[src/rtl/mips_muldiv.sv]
`timescale 1ns/1ps
`default_nettype none
// +--------------------------------------------------------------------------+
// | mips_muldiv : iterative MULT/MULTU/DIV/DIVU unit with HI/LO registers     |
// | Rev 1.0                                                                  |
// +--------------------------------------------------------------------------+
module mips_muldiv #(
  parameter int WIDTH = 32
) (
  input  logic             CLK,
  input  logic             RST,
  input  logic             Start,
  input  logic [1:0]       Op,
  input  logic [WIDTH-1:0] A,
  input  logic [WIDTH-1:0] B,
  input  logic             HiWrite,
  input  logic             LoWrite,
  input  logic [WIDTH-1:0] WData,
  output logic             Busy,
  output logic             Done,
  output logic [WIDTH-1:0] Hi,
  output logic [WIDTH-1:0] Lo
);

  localparam int c_CNT_W = $clog2(WIDTH + 1);

  typedef enum logic [1:0] {
    S_IDLE = 2'd0,
    S_CALC = 2'd1,
    S_FIX  = 2'd2
  } state_t;

  state_t               r_state;
  state_t               w_state_nxt;
  logic [c_CNT_W-1:0]   r_count;
  logic                 r_is_div;
  logic                 r_neg_a;
  logic                 r_neg_b;
  logic [WIDTH-1:0]     r_opnd;   // multiplicand for MULT*, divisor for DIV*
  logic [2*WIDTH-1:0]   r_acc;    // product accumulator / dividend-quotient shifter
  logic [WIDTH-1:0]     r_rem;
  logic                 r_done;
  logic [WIDTH-1:0]     r_hi;
  logic [WIDTH-1:0]     r_lo;

  logic                 w_signed;
  logic [WIDTH-1:0]     w_mag_a;
  logic [WIDTH-1:0]     w_mag_b;
  logic [WIDTH:0]       w_sum;
  logic [WIDTH:0]       w_trial;
  logic [WIDTH:0]       w_diff;
  logic                 w_neg_res;
  logic [2*WIDTH-1:0]   w_prod;
  logic [WIDTH-1:0]     w_quot;
  logic [WIDTH-1:0]     w_remf;

  assign w_signed = ~Op[0];
  assign w_mag_a  = (w_signed && A[WIDTH-1]) ? -A : A;
  assign w_mag_b  = (w_signed && B[WIDTH-1]) ? -B : B;

  // Shift-add step: add multiplicand to the upper half when the current multiplier bit is set
  assign w_sum   = {1'b0, r_acc[2*WIDTH-1:WIDTH]} + (r_acc[0] ? {1'b0, r_opnd} : {(WIDTH+1){1'b0}});
  // Restoring step: a non-negative difference means the quotient bit is 1
  assign w_trial = {r_rem, r_acc[WIDTH-1]};
  assign w_diff  = w_trial - {1'b0, r_opnd};

  assign w_neg_res = r_neg_a ^ r_neg_b;
  assign w_prod    = w_neg_res ? -r_acc : r_acc;
  assign w_quot    = w_neg_res ? -r_acc[WIDTH-1:0] : r_acc[WIDTH-1:0];
  assign w_remf    = r_neg_a ? -r_rem : r_rem;

  always_ff @(posedge CLK or posedge RST) begin
    if (RST) begin
      r_state <= S_IDLE;
    end else begin
      r_state <= w_state_nxt;
    end
  end

  always_comb begin
    w_state_nxt = r_state;
    case (r_state)
      S_IDLE:  if (Start) w_state_nxt = S_CALC;
      S_CALC:  if (r_count == c_CNT_W'(1)) w_state_nxt = S_FIX;
      S_FIX:   w_state_nxt = S_IDLE;
      default: w_state_nxt = S_IDLE;
    endcase
  end

  always_ff @(posedge CLK or posedge RST) begin
    if (RST) begin
      r_count  <= '0;
      r_is_div <= 1'b0;
      r_neg_a  <= 1'b0;
      r_neg_b  <= 1'b0;
      r_opnd   <= '0;
      r_acc    <= '0;
      r_rem    <= '0;
      r_done   <= 1'b0;
      r_hi     <= '0;
      r_lo     <= '0;
    end else begin
      r_done <= (r_state == S_FIX);
      case (r_state)
        S_IDLE: begin
          if (HiWrite) r_hi <= WData;
          if (LoWrite) r_lo <= WData;
          if (Start) begin
            r_is_div <= Op[1];
            r_neg_a  <= w_signed & A[WIDTH-1];
            r_neg_b  <= w_signed & B[WIDTH-1];
            r_count  <= c_CNT_W'(WIDTH);
            r_rem    <= '0;
            if (Op[1]) begin
              r_opnd <= w_mag_b;
              r_acc  <= {{WIDTH{1'b0}}, w_mag_a};
            end else begin
              r_opnd <= w_mag_a;
              r_acc  <= {{WIDTH{1'b0}}, w_mag_b};
            end
          end
        end
        S_CALC: begin
          r_count <= r_count - c_CNT_W'(1);
          if (r_is_div) begin
            r_rem                <= w_diff[WIDTH] ? w_trial[WIDTH-1:0] : w_diff[WIDTH-1:0];
            r_acc[WIDTH-1:0]     <= {r_acc[WIDTH-2:0], ~w_diff[WIDTH]};
          end else begin
            r_acc <= {w_sum, r_acc[WIDTH-1:1]};
          end
        end
        S_FIX: begin
          if (r_is_div) begin
            // Divide by zero: remainder already equals |A|, sign fix restores A
            r_lo <= (r_opnd == '0) ? {WIDTH{1'b1}} : w_quot;
            r_hi <= w_remf;
          end else begin
            r_hi <= w_prod[2*WIDTH-1:WIDTH];
            r_lo <= w_prod[WIDTH-1:0];
          end
        end
        default: ;
      endcase
    end
  end

  assign Busy = (r_state == S_CALC) || (r_state == S_FIX);
  assign Done = r_done;
  assign Hi   = r_hi;
  assign Lo   = r_lo;

endmodule
`default_nettype wire

[config.mk]
export PLATFORM = ihp-sg13g2
export DESIGN_NAME = mips_muldiv
export DESIGN_NICKNAME = d
export VERILOG_FILES = /design/src/rtl/mips_muldiv.sv
export SDC_FILE = /design/constraint.sdc
export NUM_CORES = 1
export LEC_CHECK = 0
export BUFFER_PORTS_ARGS = -buffer_cell sg13g2_buf_2
export CORE_MARGIN = 22
export CORE_UTILIZATION = 56
export DETAILED_ROUTE_END_ITERATION = 12
export PLACE_DENSITY = 0.88
export SYNTH_ARGS = -nofsm -noshare
export SYNTH_HDL_FRONTEND = slang
export SYNTH_SLANG_ARGS = --single-unit
[constraint.sdc]
create_clock -name CLK -period 3.9 [get_ports CLK]
set_clock_uncertainty 0.05 [all_clocks]
set_input_delay 0.195 -clock CLK [delete_from_list [all_inputs] [get_ports CLK]]
set_output_delay 0.195 -clock CLK [all_outputs]
set_load 0.005 [all_outputs]
* Yosys cells after proc, flatten, opt, wreduce, memory -nomap -nowiden
Index checks and enable logic that the tools add are counted.
Word-level totals: output and inout bits 66, logic and storage cells 76, bits in writable memories 0, memories 0, memory bits (read-only) 0, bits in latches 0, register bits after elaboration 204
Cells by class: reduce and logical (&&, ||, !) cells 14, bitwise logic cells 5, order comparisons 0, shift-type cells 0, multiply operators 0, $add $sub $neg 8, equal/unequal tests 9, muxes and demuxes 28, div/mod/pow operators 0
Operator list (number):
- 32-bit two-way mux | 17
- 32-bit case mux with 2 select lines | 3
- 64-bit two-way mux | 2
- 32-bit negator | 4
- 64-bit case mux with 2 select lines | 1
- 64-bit negator | 1
- 32-bit by 32-bit adder with 33-bit output | 1
- 33-bit by 32-bit subtractor with 33-bit output | 1
- 32-bit logical NOT | 1
- 2-bit != test (second input constant) | 6
- 6-bit case mux with 2 select lines | 1
- 2-bit AND reduction | 5
- 6-bit by 1-bit == test with 1-bit output (second input constant) | 1
- 6-bit two-way mux | 1
- 3-bit AND reduction | 2
- 6-bit by 1-bit subtractor with 6-bit output (second input constant) | 1
- 2-bit two-way mux | 2
- 2-bit case mux with 2 select lines | 1
- 2-bit nonzero test | 2
- 1-bit bitwise AND | 2
- 2-bit by 1-bit == test with 1-bit output (second input constant) | 1
- 2-bit == test (second input constant) | 1
- 1-bit logical AND | 2
- 2-bit logical NOT | 1
- other kinds (3) | 4

* Logic depth before layout (Yosys ltp)
Gate-level depths: netlist of the first run.
word-level depth 6, gate-level depth with buffers 22, gate-level depth less buffers 15

* Least setup slack after synthesis of the first run
Ideal clock, no wire load.
path type reg-to-reg, start register r_acc[0], end register r_hi[31], in the netlist Hi[31], required time 3.721 ns, stages on the path, launching flop included 23, clock period less this slack 2.841 ns, setup slack 1.059 ns, arrival 2.663 ns, path through dfrbpq_1 buf_8 nor4_2 and4_1 buf_8 nand4_1 buf_4 or4_1 buf_4 nor4_2 and4_1 buf_8 nand3_1 nor2_2 nand4_1 buf_4 nor3_2 nand2b_2 or4_1 buf_4 o21ai_1 xor2_1 a21oi_1
On the way: word-level cells in the longest chain between the ends 4
RTL lines:
- from (decl) | line 40 | logic [2*WIDTH-1:0] r_acc;
- from (signal assigned) | line 116 | r_acc <= {{WIDTH{1'b0}}, w_mag_a};
- from (signal assigned) | line 119 | r_acc <= {{WIDTH{1'b0}}, w_mag_b};
- from (signal, indexed assignment) | line 127 | r_acc[WIDTH-1:0] <= {r_acc[WIDTH-2:0], ~w_diff[WIDTH]};
- 64-bit negator | line 68 | assign w_prod = w_neg_res ? -r_acc : r_acc;
- 64-bit two-way mux | line 68
- 32-bit two-way mux | line 133 | if (r_is_div) begin
- 32-bit case mux with 2 select lines | line 104 | case (r_state)
- to (signal assigned) | line 106 | if (HiWrite) r_hi <= WData;
- to (signal assigned) | line 136 | r_hi <= w_remf;
- to (signal assigned) | line 138 | r_hi <= w_prod[2*WIDTH-1:WIDTH];
- to (decl) | line 43 | logic [WIDTH-1:0] r_hi;
Every way passes these cells. A chain may end at the register's enable or synchronous reset.

* Worst setup path in the final report of the first run
start register r_opnd[0], end register r_rem[29]
On the way: word-level cells in the longest chain between the ends 4
RTL lines:
- from (decl) | line 39 | logic [WIDTH-1:0] r_opnd;
- from (signal assigned) | line 115 | r_opnd <= w_mag_b;
- from (signal assigned) | line 118 | r_opnd <= w_mag_a;
- 33-bit by 32-bit subtractor with 33-bit output | line 65 | assign w_diff = w_trial - {1'b0, r_opnd};
- 32-bit two-way mux | line 126 | r_rem <= w_diff[WIDTH] ? w_trial[WIDTH-1:0] : w_diff[WIDTH-1:0];
- 32-bit two-way mux | line 125 | if (r_is_div) begin
- 32-bit case mux with 2 select lines | line 104
- to (signal assigned) | line 126
- to (decl) | line 41 | logic [WIDTH-1:0] r_rem;
Every way passes these cells. The select of a mux whose other input is x is not followed.

==> results.json, run 1 <==
{
  "start_util": 0.565,
  "path_clk_slew_ps": 30,
  "grt.overflow.total": 0,
  "synth_comb_area_leader": "simple AND/OR/NAND/NOR gates",
  "ys_ff_latch": 204,
  "ys_types": 34,
  "period_minus_slack_ps": 3640,
  "cts_setup_buffers": 0,
  "cts_resized": 0,
  "yosysWarningCount": 1,
  "fmax_ghz": 0.275,
  "dp.cells": 2611,
  "dieWidth_um": 284,
  "postLayoutSetupSlackWorst_ps": 262,
  "synthMuxAreaShare": 0.0366,
  "post-route-period-util": 0.933,
  "vias": 19078,
  "placement_rows": 63,
  "p_leak_nw": 1620,
  "reg2regPathDepth": 18,
  "tightest_slew_ps": 575,
  "synthCells": 2503,
  "numPortBuffers": 168,
  "vdd_drop_max_mv": 7.16,
  "setup_viol": 0,
  "gp_congestion": 0.585,
  "synth_xor_area_frac": 0.121,
  "timing.final.max_slew_violations": 0,
  "worst_path_largest_cell_delay_ps": 440,
  "cts_sinks": 204,
  "routedWlPerCell_um": 31.8,
  "clock_latency_ps": 310,
  "status": "complete, no violations",
  "worstSetupEndpointType": "flop",
  "place_area_um2": 33100,
  "synth.avg_cell_area_um2": 12.9,
  "track_usage": 0.132,
  "routed_wirelength_um": 84100,
  "fin_nets": 2747,
  "grt_pass1_vias": 17522,
  "firstDrtPassIters": 5,
  "path_buf_inv": 3,
  "netlist_area_um2": 32200,
  "hold_path_class": "primary input to flop",
  "avgViaCountPerCell": 7.21,
  "cp_data_required_time_ps": 4020,
  "hold_viol": 0,
  "grt_antenna_before_repair": 0,
  "syn_nets": 2606,
  "grt_first_pass_wirelength_um": 125000,
  "drt.antenna.violating_nets": 0,
  "synth-simple-area-share": 0.244,
  "finalSetupTns_ps": 0,
  "power_density_nw_per_um2": 398,
  "crit_chain": "nor2b_1 > nand2_1 > and3_1 > nor4_2 > o21ai_1 > nand2_1 > a221oi_1 > buf_1 > a221oi_1 > nor3_1 > nor4_1 > a21o_1 > and3_1 > buf_1 > buf_1 > o21ai_1 > xor2_1 > o21ai_1",
  "synth_compound_area_frac": 0.195,
  "io_pins": 169,
  "fillers": 2926,
  "critPathArrivalTime_ps": 3760,
  "drc": 0,
  "crit_fanout": 8,
  "taps": 0,
  "drt_iter0_markers": 1646,
  "synth-main-ff-cell": "dfrbpq_1",
  "design_area_um2": 34500,
  "crit_family": "simple AND/OR/NAND/NOR gates",
  "ys_seq_area_frac": 0.310,
  "clock_path_buffers": 3,
  "multiInputGateArea_um2": 19300,
  "seqCellArea_um2": 9990,
  "htreeDepth": 2,
  "ctsHoldBuffers": 0,
  "drv_cap": 0,
  "start_kind": "flop",
  "core_um2": 57000,
  "die_h_um": 284,
  "dp_slack_ps": 504,
  "dieArea_um2": 80600,
  "cts_buffers": 31,
  "drv_fanout": 0,
  "slowest_stage": "a221oi_1",
  "layout-drive-gt1-share": 0.0832,
  "grt_max_degree": 9,
  "rsz0062_at_grt": "no",
  "cts_tree": "done",
  "cp.depth": 18,
  "slew_headroom": 0.771,
  "area_growth_pct": 6.99,
  "final_util": 0.605,
  "antenna_cells": 0,
  "cts_root_buffer": "buf_8",
  "critPathKind": "flop to flop",
  "whs_path_depth": 3,
  "dpl.hpwl_um": 68500,
  "layout.cells.non_filler": 2645
}
[worst paths after layout]
path                                  startpoint                     end  slack (ps)
setup / recovery           r_opnd[0]$_DFFE_PP0P_   r_rem[29]$_DFFE_PP0P_         260
hold / removal                          WData[6]       Hi[6]$_DFFE_PP0P_          90
setup reg to reg           r_opnd[0]$_DFFE_PP0P_   r_rem[29]$_DFFE_PP0P_         260
hold reg to reg            r_opnd[9]$_DFFE_PP0P_   r_opnd[9]$_DFFE_PP0P_         250
max in group asynchronous                    RST  r_state[1]$_DFFE_PP0P_        2410
min in group asynchronous                    RST   r_rem[26]$_DFFE_PP0P_         260
[final cells by class]
class	count	share of cell area
clock inverter	1	0.000316
inverter	92	0.0146
timing repair buffer	419	0.0970
sequential	204	0.290
multi-input combinational	1896	0.558
clock buffer	33	0.0402
[metrics by stage]
step	hold WS [ps]	total power, mW
CTS	44.4	13.5
detailed placement	250	11.7
global route	45.2	14.4
global placement	221	11.4
finish	85.2	13.7
floorplan	224	9.81
[cell usage after synthesis, drive strengths merged, types with 65 or more instances]
cell | count | share of area
o21ai | 337 | 0.095
buf | 311 | 0.077
nand2 | 287 | 0.065
nor2 | 215 | 0.049
dfrbpq | 204 | 0.31
a21oi | 157 | 0.044
xnor2 | 157 | 0.071
xor2 | 112 | 0.050
inv | 92 | 0.016
a22oi | 68 | 0.023
nor2b | 68 | 0.019
nand2b | 67 | 0.019
mux2 | 65 | 0.037
[flip-flops by register name (all words and copies together) (netlist names)]
| signal | count |
|---|---|
| r_acc | 64 |
| Hi | 32 |
| Lo | 32 |
| r_opnd | 32 |
| r_rem | 32 |
| r_count | 6 |
| r_state | 2 |
| Done | 1 |
| r_is_div | 1 |
| r_neg_a | 1 |
| r_neg_b | 1 |
[power by group]
| group | total [mW] | switching [mW] | internal (mW) |
|---|---|---|---|
| registers | 5.05 | 0.805 | 4.24 |
| clock network | 1.76 | 0.628 | 1.13 |
| logic | 6.93 | 4.20 | 2.73 |
[worst reg2reg max path, stage delays in order, from the launching register on]
cell      delay [ps]
dfrbpq_1         250
nor2b_1          210
nand2_1          130
and3_1           130
nor4_2           210
o21ai_1          200
nand2_1           70
a221oi_1          80
buf_1            150
a221oi_1         450
nor3_1           150
nor4_1           360
a21o_1           180
and3_1           180
buf_1            160
buf_1            190
o21ai_1          130
xor2_1           130
o21ai_1          120
[kinds of logic after synthesis]
logic type      count (synthesis)
compound gates                638
xor+xnor                      269
buf+inv                       403
flops                         204
mux                            65
simple gates                  924
[routing by layer]
metal / GRT usage / vias to the layer above / routed length [um] / share of wire
Metal1: - / 8831 / - / -
Metal2: 0.324 / 8814 / 38300 / 0.46
Metal3: 0.197 / 1396 / 35400 / 0.42
Metal4: 0.0181 / 37 / 9870 / 0.12
Metal5: 0.00235 / - / 529 / 0.0063
[placed cells by master (no fill, tap or decap), drive strengths merged, types with 18 or more instances in the layout]
master,n
nor4,37
a21o,18
or2,32
inv,93
xnor2,157
mux2,65
a22oi,68
nor2b,68
xor2,112
and2,39
dfrbpq,204
nand2b,67
o21ai,337
nand3,59
nand2,287
a21oi,157
nor3,60
nand4,21
nor2,215
a221oi,58
buf,452
Power figures use the tool's default switching activity.
==> inputs of run 2 (changes only) <==
Settings changed: CORE_UTILIZATION 56 to 60, CTS_CLUSTER_DIAMETER set to 40, HOLD_SLACK_MARGIN set to 0.1, PLACE_DENSITY 0.88 to 0.9.
Clock period 3.9 ns to 4.27 ns, I/O delays scaled along.
==> results.json, run 2 (synthesis results as in run 1) <==
{
  "wl_metal2_um": 39800,
  "min_from": "WData[18]",
  "clock_path_buffers": 3,
  "seqCellArea_um2": 9990,
  "cts_setup_buffers": 0,
  "gp_congestion": 0.588,
  "fmax_ghz": 0.246,
  "clock_latency_ps": 330,
  "intPower_mw": 8.37,
  "p_comb_frac": 0.470,
  "cts_sinks": 204,
  "wl_metal4_um": 18100,
  "drv_fanout": 0,
  "grt_pass1_vias": 18858,
  "routedWlPerCell_um": 35.2,
  "layout.cells.non_filler": 2713,
  "rsz0062_at_grt": "no",
  "antenna_cells": 0,
  "r2r_start": "r_opnd[0]$_DFFE_PP0P_",
  "taps": 0,
  "fin_nets": 2781,
  "regMostFlops": "r_acc",
  "drc": 0,
  "cts_resized": 0,
  "start_util": 0.605,
  "slew_headroom": 0.754,
  "cts_root_buffer": "buf_8",
  "period_minus_slack_ps": 4060,
  "core_um2": 53300,
  "netSwitchingPower_mw": 5.79,
  "critPathArrivalTime_ps": 4190,
  "timing.final.max_slew_violations": 0,
  "drt.antenna.violating_nets": 0,
  "area_growth_pct": 12.3,
  "track_usage": 0.160,
  "ctsHoldBuffers": 19,
  "setup_viol": 0,
  "vdd_drop_max_mv": 13.6,
  "hold_path_class": "primary input to flop",
  "layout-drive-gt1-share": 0.0973,
  "postLayoutSetupSlackWorst_ps": 210,
  "metal4_usage": 0.0583,
  "cts_tree": "done",
  "metal2_usage": 0.388,
  "hold_viol": 0,
  "grt_max_degree": 9,
  "timing.hold.ws_ps": 134,
  "p_clk_frac": 0.202,
  "placement_rows": 61,
  "numPortBuffers": 168,
  "dp.cells": 2607,
  "multiInputGateArea_um2": 19300,
  "grt_antenna_before_repair": 0,
  "drv_cap": 0,
  "grt_first_pass_wirelength_um": 142000,
  "drt_iter0_markers": 2296,
  "die_h_um": 276,
  "cts_buffers": 50,
  "routed_wirelength_um": 95500,
  "dr_wl_metal3_um": 36900,
  "power_density_nw_per_um2": 391,
  "io_pins": 169,
  "grt.overflow.total": 0,
  "status": "complete, no violations",
  "pwr-share-seq": 0.328,
  "dieWidth_um": 276,
  "fillers": 2347,
  "dieArea_um2": 76100,
  "dp_slack_ps": 794,
  "worstSetupEndpointType": "flop",
  "crit_fanout": 8,
  "post-route-period-util": 0.951,
  "largest_reg_flops": 64,
  "cp_data_required_time_ps": 4400,
  "worstSetupStartpoint": "r_opnd[0]$_DFFE_PP0P_",
  "p_leak_nw": 1370,
  "use_metal3": 0.217,
  "start_kind": "flop",
  "layout_commonest_cell": "o21ai_1",
  "power_switching_share": 0.409,
  "mostFrequentLayoutCells": "337 x o21ai_1, 286 x nand2_1, 246 x buf_1, 213 x nor2_1, 204 x dfrbpq_1",
  "finalSetupTns_ps": 0,
  "dpl.hpwl_um": 67700,
  "path_clk_slew_ps": 30,
  "vias": 20624,
  "firstDrtPassIters": 5,
  "htreeDepth": 3,
  "critPathKind": "flop to flop",
  "tightest_slew_ps": 616,
  "gr-max-usage-layer": "Metal2",
  "avgViaCountPerCell": 7.60
}
run 2: through the flow:
step	utilization	power (mW)	cell area, um2
floorplan	-	8.98	32200
global placement	0.620	10.4	33100
detailed placement	0.620	10.6	33100
CTS	0.679	13.7	36200
global route	0.679	14.7	36200
finish	0.679	14.2	36200
run 2: critical path: stages, from the launching register on:
cell	delay (ps)
dfrbpq_1	240
nor2b_1	130
o21ai_1	160
and3_1	230
nor4_2	100
o21ai_1	200
nand3_1	130
a221oi_1	460
a221oi_1	350
o21ai_1	240
nand4_1	160
a21o_1	160
a21oi_1	350
buf_1	260
buf_1	250
o21ai_1	110
xor2_1	140
o21ai_1	160
run 2: power groups by stage:
stage / sequential (mW) / combinational, mW / clock (mW)
floorplan: 4.07 / 4.91 / 0
global placement: 4.55 / 5.83 / 0
detailed placement: 4.59 / 6.06 / 0
CTS: 4.60 / 6.31 / 2.81
global route: 4.71 / 7.10 / 2.91
finish: 4.65 / 6.66 / 2.85
run 2: worst paths after layout:
| path | endpoint | slack [ps] | depth (start not counted) |
|---|---|---|---|
| worst max-delay path | r_rem[2]$_DFFE_PP0P_ | 210 | 17 |
| worst min-delay path | Lo[18]$_DFFE_PP0P_ | 130 | 4 |
| worst max register to register | r_rem[2]$_DFFE_PP0P_ | 210 | 17 |
| worst min register to register | r_acc[55]$_DFFE_PP0P_ | 250 | 2 |
| max in group asynchronous | Hi[16]$_DFFE_PP0P_ | 2310 | 8 |
| min in group asynchronous | r_acc[12]$_DFFE_PP0P_ | 500 | 3 |
run 2: layout make-up:
type / instances / area share
multi-input cells: 1896 / 0.532
clock buffers: 65 / 0.0730
flip-flops and latches: 204 / 0.276
repair buffers: 434 / 0.100
inverters: 92 / 0.0138
clock inverters: 22 / 0.00481
run 2: metal layers:
layer   vias to the layer above  share of wire
Metal1                     8942              -
Metal2                     9511           0.42
Metal3                     2083           0.39
Metal4                       88           0.19
Metal5                        -         0.0073
